File: src/rtl/counter_io_bank.sv
// ============================================================================
//  Module  : counter_io_bank
//  Purpose : Bank of independent prescaled up/down counters with wrap or
//            saturate mode, terminal-count pulses and a pad-side copy of each
//            count. The optional iCE40 SB_IO output stage is enabled by
//            defining COUNTER_IO_BANK_SBIO_EN.
//  Rev     : 1.0  initial release
// ============================================================================
`default_nettype none

module counter_io_bank #(
    parameter int          CHANNELS = 4,
    parameter int          WIDTH    = 8,
    parameter int unsigned STEP     = 1,
    parameter int          DIV      = 1,
    parameter bit          SATURATE = 1'b0
) (
    input  logic                      clock,
    input  logic                      reset,
    input  logic [CHANNELS-1:0]       en,
    input  logic [CHANNELS-1:0]       load,
    input  logic [CHANNELS-1:0]       up,
    input  logic [CHANNELS*WIDTH-1:0] load_value,
    output logic [CHANNELS*WIDTH-1:0] count,
    output logic [CHANNELS-1:0]       tc,
    output logic [CHANNELS*WIDTH-1:0] pin_out
);

    localparam logic [WIDTH-1:0] c_step = WIDTH'(STEP);
    localparam logic [WIDTH-1:0] c_max  = '1;

    for (genvar gi = 0; gi < CHANNELS; gi++) begin : g_ch
        logic [WIDTH-1:0] r_cnt;
        logic             r_tc;
        logic             w_tick;
        logic [WIDTH:0]   w_sum;
        logic [WIDTH:0]   w_diff;
        logic [WIDTH-1:0] w_next;
        logic             w_hit;

        if (DIV > 1) begin : g_pre
            localparam int PW = $clog2(DIV);
            logic [PW-1:0] r_pre;

            assign w_tick = (r_pre == PW'(DIV - 1));

            always_ff @(posedge clock or posedge reset) begin
                if (reset) begin
                    r_pre <= '0;
                end else if (load[gi]) begin
                    r_pre <= '0;
                end else if (en[gi]) begin
                    r_pre <= w_tick ? '0 : r_pre + PW'(1);
                end
            end
        end else begin : g_nopre
            assign w_tick = 1'b1;
        end

        // The extra MSB of sum/diff is the carry or borrow out of the counter.
        always_comb begin
            w_sum  = {1'b0, r_cnt} + {1'b0, c_step};
            w_diff = {1'b0, r_cnt} - {1'b0, c_step};
            w_next = r_cnt;
            w_hit  = 1'b0;
            if (SATURATE) begin
                if (up[gi]) begin
                    w_next = w_sum[WIDTH] ? c_max : w_sum[WIDTH-1:0];
                    w_hit  = (w_next == c_max) && (r_cnt != c_max);
                end else begin
                    w_next = w_diff[WIDTH] ? '0 : w_diff[WIDTH-1:0];
                    w_hit  = (w_next == '0) && (r_cnt != '0);
                end
            end else begin
                w_next = up[gi] ? w_sum[WIDTH-1:0] : w_diff[WIDTH-1:0];
                w_hit  = up[gi] ? w_sum[WIDTH] : w_diff[WIDTH];
            end
        end

        always_ff @(posedge clock or posedge reset) begin
            if (reset) begin
                r_cnt <= '0;
                r_tc  <= 1'b0;
            end else if (load[gi]) begin
                r_cnt <= load_value[gi*WIDTH +: WIDTH];
                r_tc  <= 1'b0;
            end else if (en[gi] && w_tick) begin
                r_cnt <= w_next;
                r_tc  <= w_hit;
            end else begin
                r_tc  <= 1'b0;
            end
        end

        assign count[gi*WIDTH +: WIDTH] = r_cnt;
        assign tc[gi]                   = r_tc;
    end

`ifdef COUNTER_IO_BANK_SBIO_EN
    // Count is forced to zero while reset is held, so the pad register follows it.
    for (genvar gb = 0; gb < CHANNELS*WIDTH; gb++) begin : g_pin
        SB_IO #(
            .PIN_TYPE (6'b010100),
            .PULLUP   (1'b0)
        ) u_sbio (
            .PACKAGE_PIN   (pin_out[gb]),
            .OUTPUT_CLK    (clock),
            .CLOCK_ENABLE  (1'b1),
            .OUTPUT_ENABLE (1'b1),
            .D_OUT_0       (count[gb])
        );
    end
`else
    assign pin_out = count;
`endif

endmodule

`default_nettype wire
File: config.mk
export PLATFORM = ihp-sg13g2
export DESIGN_NAME = counter_io_bank
export DESIGN_NICKNAME = d
export VERILOG_FILES = /design/src/rtl/counter_io_bank.sv
export SDC_FILE = /design/constraint.sdc
export NUM_CORES = 1
export LEC_CHECK = 0
export BUFFER_PORTS_ARGS = -buffer_cell sg13g2_buf_2
export CORE_MARGIN = 20
export CORE_UTILIZATION = 51
export DETAILED_ROUTE_END_ITERATION = 16
export PLACE_DENSITY = 0.9
export SYNTH_ARGS = -nofsm -noshare
export SYNTH_HDL_FRONTEND = slang
export SYNTH_SLANG_ARGS = --single-unit
File: constraint.sdc
create_clock -name clock -period 1.2 [get_ports clock]
set_input_delay 0.18 -clock clock [delete_from_list [all_inputs] [get_ports clock]]
set_output_delay 0.18 -clock clock [all_outputs]
set_load 0.05 [all_outputs]
# ---- Yosys cells after proc, flatten, opt, wreduce, memory -nomap -nowiden
# Index checks and enable logic that the tools add are counted.
dict set report word_totals {
  inputBits 46
  output_inout_bits 68
  reg_bits 36
}
dict set report classes {
  mux 24
  add_sub_neg 8
  reduce_logical 4
}
# op n
set op_table {}
lappend op_table {{$mux 8} 12}
lappend op_table {{$add 8x1->9 const B} 4}
lappend op_table {{$sub 8x1->9 const B} 4}
lappend op_table {{$mux 1} 12}
lappend op_table {{$reduce_bool 2->1} 4}

# ---- Logic depth before layout (Yosys ltp)
# Gate-level depths: netlist of run 1.
dict set report depth {
  depth_word 4
  ltp_mapped 6
  depth_no_buf 4
}

# ---- Least setup slack after synthesis of run 1
# No wires, ideal clock.
dict set report synth_timing {
  kind {register to register}
  start {reg g_ch[2].r_cnt[0]}
  end {reg g_ch[2].r_cnt[7]}
  required_ns 1.068
  period_less_slack_ns 1.076
  stages_incl_launch_ff 5
  setup_slack_ns 0.124
  t_arrival_ns 0.944
  setup_time_ns 0.132
  cell_sequence {dfrbpq_1 > and4_2 > nand3_1 > nand3_1 > nand4_1}
}
dict set report synth_between {
  elab_chain_len 4
}
# element line_no
set synth_lines {}
lappend synth_lines {{start, declared} 33} ;# logic [WIDTH-1:0] r_cnt;
lappend synth_lines {{start signal, assigned} 85} ;# r_cnt <= load_value[gi*WIDTH +: WIDTH];
lappend synth_lines {{start signal, assigned} 88} ;# r_cnt <= w_next;
lappend synth_lines {{$sub 8x1->9 or $add 8x1->9 (tied branches)} {63, 62}}
lappend synth_lines {{$mux 8 *} 75} ;# w_next = up[gi] ? w_sum[WIDTH-1:0] : w_diff[WIDTH-1:0];
lappend synth_lines {{$mux 8 *} 87} ;# end else if (en[gi] && w_tick) begin
lappend synth_lines {{$mux 8 *} 84} ;# end else if (load[gi]) begin
# Every way passes the cells marked *; elsewhere a longest branch is shown, timed or not. The select of a mux whose other input is x is not followed.
# A chain may end at the register's enable or synchronous reset.

# ---- Worst setup path in the final report of run 1
dict set report layout_timing {
  start {reg g_ch[3].r_cnt[0]}
  end {reg g_ch[3].r_tc}
}
dict set report layout_between {
  elab_chain_len 4
}
# element line_no
set layout_lines {}
lappend layout_lines {{start, declared} 33}
lappend layout_lines {{start signal, assigned} 85}
lappend layout_lines {{start signal, assigned} 88}
lappend layout_lines {{$sub 8x1->9 or $add 8x1->9 (tied branches)} {63, 62}}
lappend layout_lines {{$mux 1 *} 76} ;# w_hit = up[gi] ? w_sum[WIDTH] : w_diff[WIDTH];
lappend layout_lines {{$mux 1 *} 87}
lappend layout_lines {{$mux 1 *} 84}
lappend layout_lines {{end signal, assigned} 89} ;# r_tc <= w_hit;
lappend layout_lines {{end, declared} 34} ;# logic r_tc;
# Every way passes the cells marked *; elsewhere a longest branch is shown, timed or not.

==> qor.txt, run 1 <==
slowest cell delay on critical path - 0.29 ns
Critical Path, Cell by Cell - nor4_2 > nand3b_1 > a221oi_1
final number of hold-violating endpoints - 0
number of standard cells after synthesis - 306
unrepaired setup endpoints after global routing - no
Maximum Capacitance Violations - 0
pins over their fanout limit - 0
Initial DRC Count - 147
startpoint of the worst-slack reg-to-reg timing path - g_ch[3].r_cnt[0]
cell accounting for the most synthesized area - sg13g2_dfrbpq_1
period utilization - 92.7%
clock slew at the register clock pins of the worst setup and hold paths - 0.04 ns
Avg WL per Cell - 25.2 um
IO buf count - 113
Reg2Reg Setup Slack - 0.09 ns
synth unique cells - 30
share of synthesized area occupied by flip-flops and latches - 38.7%
combined area of all synthesized cells - 4560 um2
max-slew violations - 0
Post-DRT Antenna Nets - 0
nature of the critical path startpoint - flip-flop
leakage power - 223 nW
most used routing layer - Metal2
Metal4 track utilization from global routing - 0.264%
data required time at the worst endpoint - 1.26 ns
outcome - finished, final reports clean
overall via count from detail_route - 2,365
Die Height - 135 um
CTS Buf Count - 9
Register-to-Register Path Depth - 3
Synthesized Nets - 352
end of the worst register-to-register path - g_ch[3].r_tc
Core Rows - 24
vias per cell - 5.85
Post-CTS Setup Inserts - 0
total number of H-tree levels - 3
grt Metal2 use - 20.6%
Initial Utilization - 53.5%
Yosys warning count - 1
dominant synthesized flop cell - sg13g2_dfrbpq_1
final hold slack - 0.124 ns
crit path buf inv count - 0
worst-margin pin slew - 0.278 ns
number of DRC violations after detailed routing - 0
Hold WC Path Type - primary input to flip-flop
DIE WIDTH - 135 um
TritonCTS clock tree - built
shortest period the worst path allows - 1.11 ns
overall routed net length - 10,200 um
wire length of the first global-routing pass - 15,200 um
area grow syn2layout - 19.8%
cell at the root of the clock tree - sg13g2_buf_4
Avg Synthesized Cell Area - 14.9 um2
share of final-layout standard cells stronger than drive strength 1 - 32.2%
most frequent cells after synthesis - sg13g2_buf_1 (47), sg13g2_dfrbpq_1 (36), sg13g2_o21ai_1 (30), sg13g2_nand3_1 (26), sg13g2_nand2_1 (25)
number of resized instances in the post-cts repair step - 0
total routing usage reported by global routing - 7.59%
Data arrival, critical path - 1.18 ns
tap cells - 0
maximum fanout along the worst path - 8
Synth area leaders - sg13g2_dfrbpq_1 (39%), sg13g2_buf_1 (7.5%), sg13g2_o21ai_1 (6.0%)
min-delay src - load_value[9]
endpoints failing setup - 0
core box area - 8530 um2
number of register bits inferred by synthesis - 36
Initial DRT Pass Iterations - 4
Max Clock Freq - 899 MHz
total congestion overflow after global routing - 0
antenna diode count - 0
Setup TNS - 0 ns
Yosys top cell area share - 38.7%
Cells on Worst Hold Path - 3
Max clock buf depth - 2
number of clock sinks - 36
area of the die - 18,100 um2
worst skew pair latency - 0.22 ns
Final GP Congestion - 0.544
endpoint kind of the worst setup timing path - flip-flop
Ports - 114
Worst Hold Endpoint - g_ch[1].r_cnt[1]
clock tree skew after final layout - 0.00494 ns
critical path class - flip-flop to flip-flop
Crit path max-delay family - simple AND/OR/NAND/NOR gates
number of antenna violations at the first check in global routing - 0
library cell with the highest instance count after synthesis - sg13g2_buf_1
via count of the first global-routing pass - 2,356
slew margin rel. - 88.9%
number of buffers inserted for hold repair after clock tree synthesis - 0
maximum number of pins on one net before global-route repair - 9
Max rail drop VDD - 10.4 mV
grt Metal3 use - 10.8%
critical path's slowest cell - sg13g2_nand3b_1
final net count - 448
Final HPWL DP - 8280 um
power density over the cells - 669 nW/um2
[cells in the final DEF, fill, tap and decap left out, types with 11 or more instances in the layout]
cell / n
sg13g2_o21ai_1: 30
sg13g2_xor2_1: 15
sg13g2_xnor2_1: 13
sg13g2_nand3_1: 26
sg13g2_buf_1: 24
sg13g2_nand2_1: 25
sg13g2_a22oi_1: 11
sg13g2_dfrbpq_1: 36
sg13g2_nor2b_1: 12
sg13g2_buf_2: 113
[per-stage QoR]
step,instance area (um2),worst slack (ns),std cells,util (%),power [mW]
floorplan,4560,0.124,306,-,2.80
global placement,5320,0.152,391,62.3,3.09
detailed placement,5320,0.0963,391,62.3,3.12
CTS,5470,0.0764,404,64.1,3.69
global route,5470,0.00155,404,64.1,3.82
finish,5470,0.0878,404,64.1,3.66
[state kept, by name (all words and copies together) (netlist names)]
signal	cells
g_ch.r_cnt	32
g_ch.r_tc	4
[worst register-to-register path, stage by stage, from the launching register on]
cell	delay, ns
sg13g2_dfrbpq_1	0.25
sg13g2_nor4_2	0.22
sg13g2_nand3b_1	0.29
sg13g2_a221oi_1	0.20
[metal layers]
metal | vias to the layer above | wire (um) | part of all wire [%]
Metal3 | 47 | 4220 | 41
Metal4 | 0 | 312 | 3.1
Metal2 | 1049 | 5640 | 55
Metal1 | 1269 | - | -
Metal5 | - | 0 | 0
[cell families after synthesis]
family	after synthesis	synth area share [%]
multiplexers	4	1.59
AND/OR/NAND/NOR	123	27.0
buffers and inverters	60	11.3
XOR/XNOR	28	8.91
AO/OA/AOI/OAI	55	12.6
flip-flops	36	38.7
[worst max path at each step]
stage | slack [ns] | depth (start not counted) | startpoint | to
2_1_floorplan | 0.12 | 4 | g_ch[2].r_cnt[0] | g_ch[2].r_cnt[7]
3_3_place_gp | 0.15 | 3 | g_ch[3].r_cnt[0] | g_ch[3].r_tc
3_5_place_dp | 0.1 | 4 | g_ch[1].r_cnt[0] | g_ch[1].r_cnt[5]
4_1_cts | 0.08 | 4 | g_ch[1].r_cnt[0] | g_ch[1].r_cnt[5]
5_1_grt | 0.002 | 3 | g_ch[3].r_cnt[0] | g_ch[3].r_tc
6_report | 0.09 | 3 | g_ch[3].r_cnt[0] | g_ch[3].r_tc
[where the power goes]
part           internal, mW  switching [mW]  total, mW
combinational         0.387           0.786       1.17
sequential             1.78           0.144       1.93
clock                 0.285           0.275      0.560
total                  2.45            1.21       3.66
[cell type report]
type,count,area (um2)
Timing Repair Buffer,139,1240
Clock buffer,9,131
Multi-Input combinational cell,210,2280
Sequential cell,36,1760
Clock inverter,4,21.8
Inverter,6,32.7
Fill cell,444,3070
(Power assumes the default switching activity.)
==> run 2, diff against run 1 <==
Settings changed: REMOVE_ABC_BUFFERS set to 1.
Clock period 1.2 ns to 1.25 ns, I/O delays scaled along.
==> qor.txt, run 2 (synthesized netlist as in run 1, its figures left out) <==
outcome - finished, final reports clean
final number of hold-violating endpoints - 0 (unchanged)
unrepaired setup endpoints after global routing - no
total placed cells including tap cells - 387 (-1.0%)
Max rail drop VDD - 4.10 mV (-61%)
Detail Route Metal3 WL - 4310 um (+2.2%)
maximum fanout along the worst path - 8 (unchanged)
tap cells - 0 (unchanged)
nature of the critical path startpoint - flip-flop
Data arrival, critical path - 1.23 ns (+0.05 ns)
placement-stage cell area - 5280 um2 (-0.61%)
Max clock buf depth - 2 (unchanged)
total congestion overflow after global routing - 0 (unchanged)
Hold WC Path Type - primary input to flip-flop
sum of Metal4 wire segment lengths after detailed routing - 246 um (-21%)
pins over their fanout limit - 0 (unchanged)
Core Rows - 24 (unchanged)
wire length of the first global-routing pass - 15,300 um (+0.28%)
vias per cell - 6.00 (+2.5%)
Worst Setup Slack, final - 0.0890 ns (+0.00125 ns)
data required time at the worst endpoint - 1.32 ns (+0.06 ns)
total number of H-tree levels - 3 (unchanged)
DIE WIDTH - 135 um (unchanged)
number of buffers inserted for hold repair after clock tree synthesis - 0 (unchanged)
critical path's slowest cell - sg13g2_nand3b_1
clock tree skew after final layout - 0.00484 ns (-0.0000974 ns)
critical path class - flip-flop to flip-flop
Ports - 114 (unchanged)
Most flops, register - g_ch.r_cnt
shortest period the worst path allows - 1.16 ns (+0.0488 ns)
antenna diode count - 0 (unchanged)
slew margin rel. - 88.4% (-0.55 points)
number of antenna violations at the first check in global routing - 0 (unchanged)
max-slew violations - 0 (unchanged)
number of DRC violations after detailed routing - 0 (unchanged)
core box area - 8530 um2 (unchanged)
TritonCTS clock tree - built
Final Total Pwr - 3.53 mW (-3.4%)
total routing usage reported by global routing - 7.64% (+0.051 points)
overall via count from detail_route - 2,400 (+1.5%)
commonest non-fill, non-tap cells in the layout - sg13g2_buf_2 (115), sg13g2_dfrbpq_1 (36), sg13g2_o21ai_1 (30)
Post-DRT Antenna Nets - 0 (unchanged)
IO buf count - 113 (unchanged)
slowest cell delay on critical path - 0.31 ns (+0.02 ns)
Max Clock Freq - 861 MHz (-4.2%)
final net count - 444 (-0.89%)
Initial DRT Pass Iterations - 4 (unchanged)
cell at the root of the clock tree - sg13g2_buf_4
Maximum Capacitance Violations - 0 (unchanged)
via count of the first global-routing pass - 2,294 (-2.6%)
Avg WL per Cell - 26.1 um (+3.7%)
period utilization - 92.9% (+0.19 points)
power density over the cells - 650 nW/um2 (-2.9%)
area grow syn2layout - 19.1%
Final HPWL DP - 8260 um (-0.26%)
number of flip-flops under the largest register name - 32 (unchanged)
Post-CTS Setup Inserts - 0 (unchanged)
CTS Buf Count - 9 (unchanged)
overall routed net length - 10,400 um (+2.7%)
area of the die - 18,100 um2 (unchanged)
Critical Path, Cell by Cell - nor4_2 > nand3b_1 > a221oi_1
worst-margin pin slew - 0.291 ns (+0.0138 ns)
clock slew at the register clock pins of the worst setup and hold paths - 0.04 ns (about the same)
leakage power - 223 nW (+0.13%)
pre-CTS worst setup slack - 0.171 ns (+0.0748 ns)
share of final-layout standard cells stronger than drive strength 1 - 32.8% (+0.57 points)
Initial Utilization - 53.5% (unchanged)
endpoint kind of the worst setup timing path - flip-flop
maximum number of pins on one net before global-route repair - 9 (unchanged)
most common library cell in the layout ignoring fill and taps - sg13g2_buf_2
Final GP Congestion - 0.531 (-2.5%)
Final Cell Area - 5440 um2 (-0.60%)
worst skew pair latency - 0.22 ns (about the same)
Initial DRC Count - 175 (+19%)
routed length on Metal2 - 5890 um (+4.4%)
number of cells in the finished layout apart from fillers - 400 (-0.99%)
number of clock sinks - 36 (unchanged)
Die Height - 135 um (unchanged)
endpoints failing setup - 0 (unchanged)
leading registers by flop count - g_ch.r_cnt (32), g_ch.r_tc (4)
number of resized instances in the post-cts repair step - 0 (unchanged)
run 2: final timing paths:
check,from,endpoint,slack [ns],cells past startpoint
worst max register to register,g_ch[0].r_cnt[0],g_ch[0].r_tc,0.09,3
max in group asynchronous,reset,g_ch[3].r_cnt[6],0.62,4
min in group asynchronous,reset,g_ch[1].r_cnt[6],0.33,2
worst min-delay path,load_value[25],g_ch[3].r_cnt[1],0.13,3
worst min register to register,g_ch[1].r_cnt[7],g_ch[1].r_tc,0.38,2
worst max-delay path,g_ch[0].r_cnt[0],g_ch[0].r_tc,0.09,3
run 2: critical path, delay by kind of cell, from the launching register on:
family / cells / cell delay [ns]
simple gates: 2 / 0.53
flops: 1 / 0.26
compound gates: 1 / 0.22
run 2: through the flow:
stage / setup TNS (ns) / hold WS, ns / utilization [%]
floorplan: -0.470 / 0.243 / -
global placement: 0 / 0.348 / 61.9
detailed placement: 0 / 0.353 / 61.9
CTS: 0 / 0.118 / 63.7
global route: 0 / 0.105 / 63.7
finish: 0 / 0.125 / 63.7
run 2: layer usage:
layer	track usage, %	vias to the layer above	part of all wire (%)
Metal3	11.0	50	41
Metal2	20.9	1083	56
Metal4	0	0	2.4
Metal5	0	-	0
Metal1	-	1267	-
run 2: report_power, final:
group	switching (mW)	internal (mW)
Combinational	0.753	0.369
Sequential	0.144	1.71
Clock	0.284	0.274
run 2: cell type report:
cell class / count / area (um2)
fillers: 450 / 3100
multi-input cells: 210 / 2280
flip-flops and latches: 36 / 1760
repair buffers: 135 / 1200
clock buffers: 9 / 131
inverters: 6 / 32.7
clock inverters: 4 / 21.8
==> run 3, diff against run 2 <==
Settings changed: CORE_MARGIN 20 to not set, PLACE_DENSITY 0.9 to not set, PLACE_DENSITY_LB_ADDON set to 0.15.
==> qor.txt, run 3 (synthesized netlist as in run 1, its figures left out) <==
outcome - finished, final reports clean
unrepaired setup endpoints after global routing - no
total number of H-tree levels - 3 (unchanged)
via count of the first global-routing pass - 2,333 (+1.7%)
clock slew at the register clock pins of the worst setup and hold paths - 0.04 ns (about the same)
slowest cell delay on critical path - 0.28 ns (-0.03 ns)
core box area - 8530 um2 (unchanged)
maximum fanout along the worst path - 8 (unchanged)
Die Height - 130 um (-3.7%)
antenna diode count - 0 (unchanged)
number of antenna violations at the first check in global routing - 0 (unchanged)
shortest period the worst path allows - 1.12 ns (-0.0401 ns)
total routing usage reported by global routing - 7.56% (-0.083 points)
CTS Buf Count - 9 (unchanged)
Maximum Capacitance Violations - 0 (unchanged)
nature of the critical path startpoint - flip-flop
sum of Metal4 wire segment lengths after detailed routing - 125 um (-49%)
Final GP Congestion - 0.530 (about the same)
TritonCTS clock tree - built
Ports - 114 (unchanged)
Detail Route Metal3 WL - 3970 um (-8.0%)
Initial Utilization - 53.5% (unchanged)
cell at the root of the clock tree - sg13g2_buf_4
Final HPWL DP - 7560 um (-8.5%)
part of the power in registers - 52.8% (+0.3 points)
period utilization - 89.7% (-3.2 points)
overall routed net length - 9450 um (-9.5%)
leakage power - 221 nW (-1.1%)
max-slew violations - 0 (unchanged)
final net count - 444 (unchanged)
Post-CTS Setup Inserts - 0 (unchanged)
final number of hold-violating endpoints - 0 (unchanged)
pins over their fanout limit - 0 (unchanged)
Sw Ratio - 32.9% (-0.48 points)
area grow syn2layout - 19.1% (about the same)
IO buf count - 113 (unchanged)
Setup TNS - 0 ns (unchanged)
total congestion overflow after global routing - 0 (unchanged)
Critical Path, Cell by Cell - and4_1 > nand3_1 > a21o_1 > nand3_1
wire length of the first global-routing pass - 14,200 um (-7.3%)
Crit path max-delay family - simple AND/OR/NAND/NOR gates
most common library cell in the layout ignoring fill and taps - sg13g2_buf_2
power density over the cells - 645 nW/um2 (-0.71%)
number of clock sinks - 36 (unchanged)
critical path's slowest cell - sg13g2_dfrbpq_1
Avg WL per Cell - 23.6 um (-9.5%)
Most flops, register - g_ch.r_cnt
Data arrival, critical path - 1.22 ns (about the same)
final hold slack - 0.125 ns (-0.000649 ns)
critical path class - flip-flop to flip-flop
crit path buf inv count - 0 (unchanged)
share of power burned in combinational logic - 31.6% (-0.2 points)
clock network fraction of total power - 15.7% (about the same)
total of fill cells in the finished design - 465 (+3.3%)
Core Rows - 24 (unchanged)
Post-DRT Antenna Nets - 0 (unchanged)
DIE WIDTH - 130 um (-3.7%)
crit-path most repeated cell - sg13g2_nand3_1
slew margin rel. - 88.7% (+0.35 points)
area of the die - 16,800 um2 (-7.3%)
Hold WC Path Type - primary input to flip-flop
Max clock buf depth - 2 (unchanged)
Initial DRT Pass Iterations - 4 (unchanged)
Net Switching - 1.16 mW (-2.2%)
number of flip-flops under the largest register name - 32 (unchanged)
number of resized instances in the post-cts repair step - 0 (unchanged)
leading registers by flop count - g_ch.r_cnt (32), g_ch.r_tc (4)
Pint - 2.35 mW (about the same)
worst skew pair latency - 0.22 ns (about the same)
vias per cell - 5.65 (-5.8%)
uppermost layer routed - Metal4
commonest non-fill, non-tap cells in the layout - sg13g2_buf_2 (114), sg13g2_dfrbpq_1 (36), sg13g2_o21ai_1 (30)
Max Clock Freq - 892 MHz (+3.6%)
endpoints failing setup - 0 (unchanged)
Max rail drop VDD - 5.48 mV (+34%)
Initial DRC Count - 155 (-11%)
data required time at the worst endpoint - 1.35 ns (+0.03 ns)
maximum number of pins on one net before global-route repair - 9 (unchanged)
number of buffers inserted for hold repair after clock tree synthesis - 0 (unchanged)
share of final-layout standard cells stronger than drive strength 1 - 32.5% (-0.25 points)
routed length on Metal2 - 5360 um (-9.0%)
clock tree skew after final layout - 0.00496 ns (+0.000110 ns)
number of DRC violations after detailed routing - 0 (unchanged)
endpoint kind of the worst setup timing path - flip-flop
Final Total Pwr - 3.51 mW (-0.74%)
overall via count from detail_route - 2,261 (-5.8%)
worst-margin pin slew - 0.283 ns (-0.00882 ns)
tap cells - 0 (unchanged)
-- run 3: changes by cell type in the layout (fill, tap and decap cells not counted) --
cell / delta
sg13g2_buf_1: +1
sg13g2_buf_2: -1
-- run 3: power groups by stage --
stage                     logic, mW  registers (mW)  clock network [mW]
after floorplan               0.277            2.32                   0
after global placement         1.10            1.86                   0
after detailed placement       1.11            1.87                   0
after CTS                      1.12            1.85               0.566
after global routing           1.17            1.88               0.612
final                          1.11            1.85               0.549
-- run 3: through the flow --
stage               worst slack [ns]  cells  util (%)  instance area [um2]
finish                         0.129    400      63.7                 5430
global route                 0.00245    400      63.7                 5430
CTS                            0.142    400      63.7                 5430
detailed placement             0.148    387      61.9                 5280
global placement               0.197    387      61.9                 5280
floorplan                    -0.0460    252         -                 4080
-- run 3: final timing paths --
kind                                   from          endpoint  slack (ns)  cells past startpoint
max                        g_ch[3].r_cnt[0]  g_ch[3].r_cnt[5]        0.13                      4
min                          load_value[19]  g_ch[2].r_cnt[3]        0.12                      3
max reg2reg                g_ch[3].r_cnt[0]  g_ch[3].r_cnt[5]        0.13                      4
min reg2reg                g_ch[1].r_cnt[5]  g_ch[1].r_cnt[5]        0.36                      2
max in group asynchronous             reset      g_ch[2].r_tc        0.67                      4
min in group asynchronous             reset  g_ch[0].r_cnt[6]        0.28                      2
-- run 3: layout make-up --
cell class | instances | area [um2] | area share (%)
multi-input combinational | 210 | 2280 | 42.0
sequential | 36 | 1760 | 32.5
timing repair buffer | 135 | 1200 | 22.1
clock buffer | 9 | 131 | 2.40
inverter | 6 | 32.7 | 0.601
clock inverter | 4 | 21.8 | 0.401
-- run 3: worst register-to-register path: cells and delay by family (launching register included) --
kind | cells | stage delay [ns]
and+or+nand+nor | 3 | 0.53
DFF | 1 | 0.28
AOI/OAI and AO/OA | 1 | 0.19
-- run 3: layer usage --
layer   track usage, %  up-vias
Metal1               -     1260
Metal2            19.5      978
Metal4               0        0
Metal5               0        -
Metal3            11.6       23
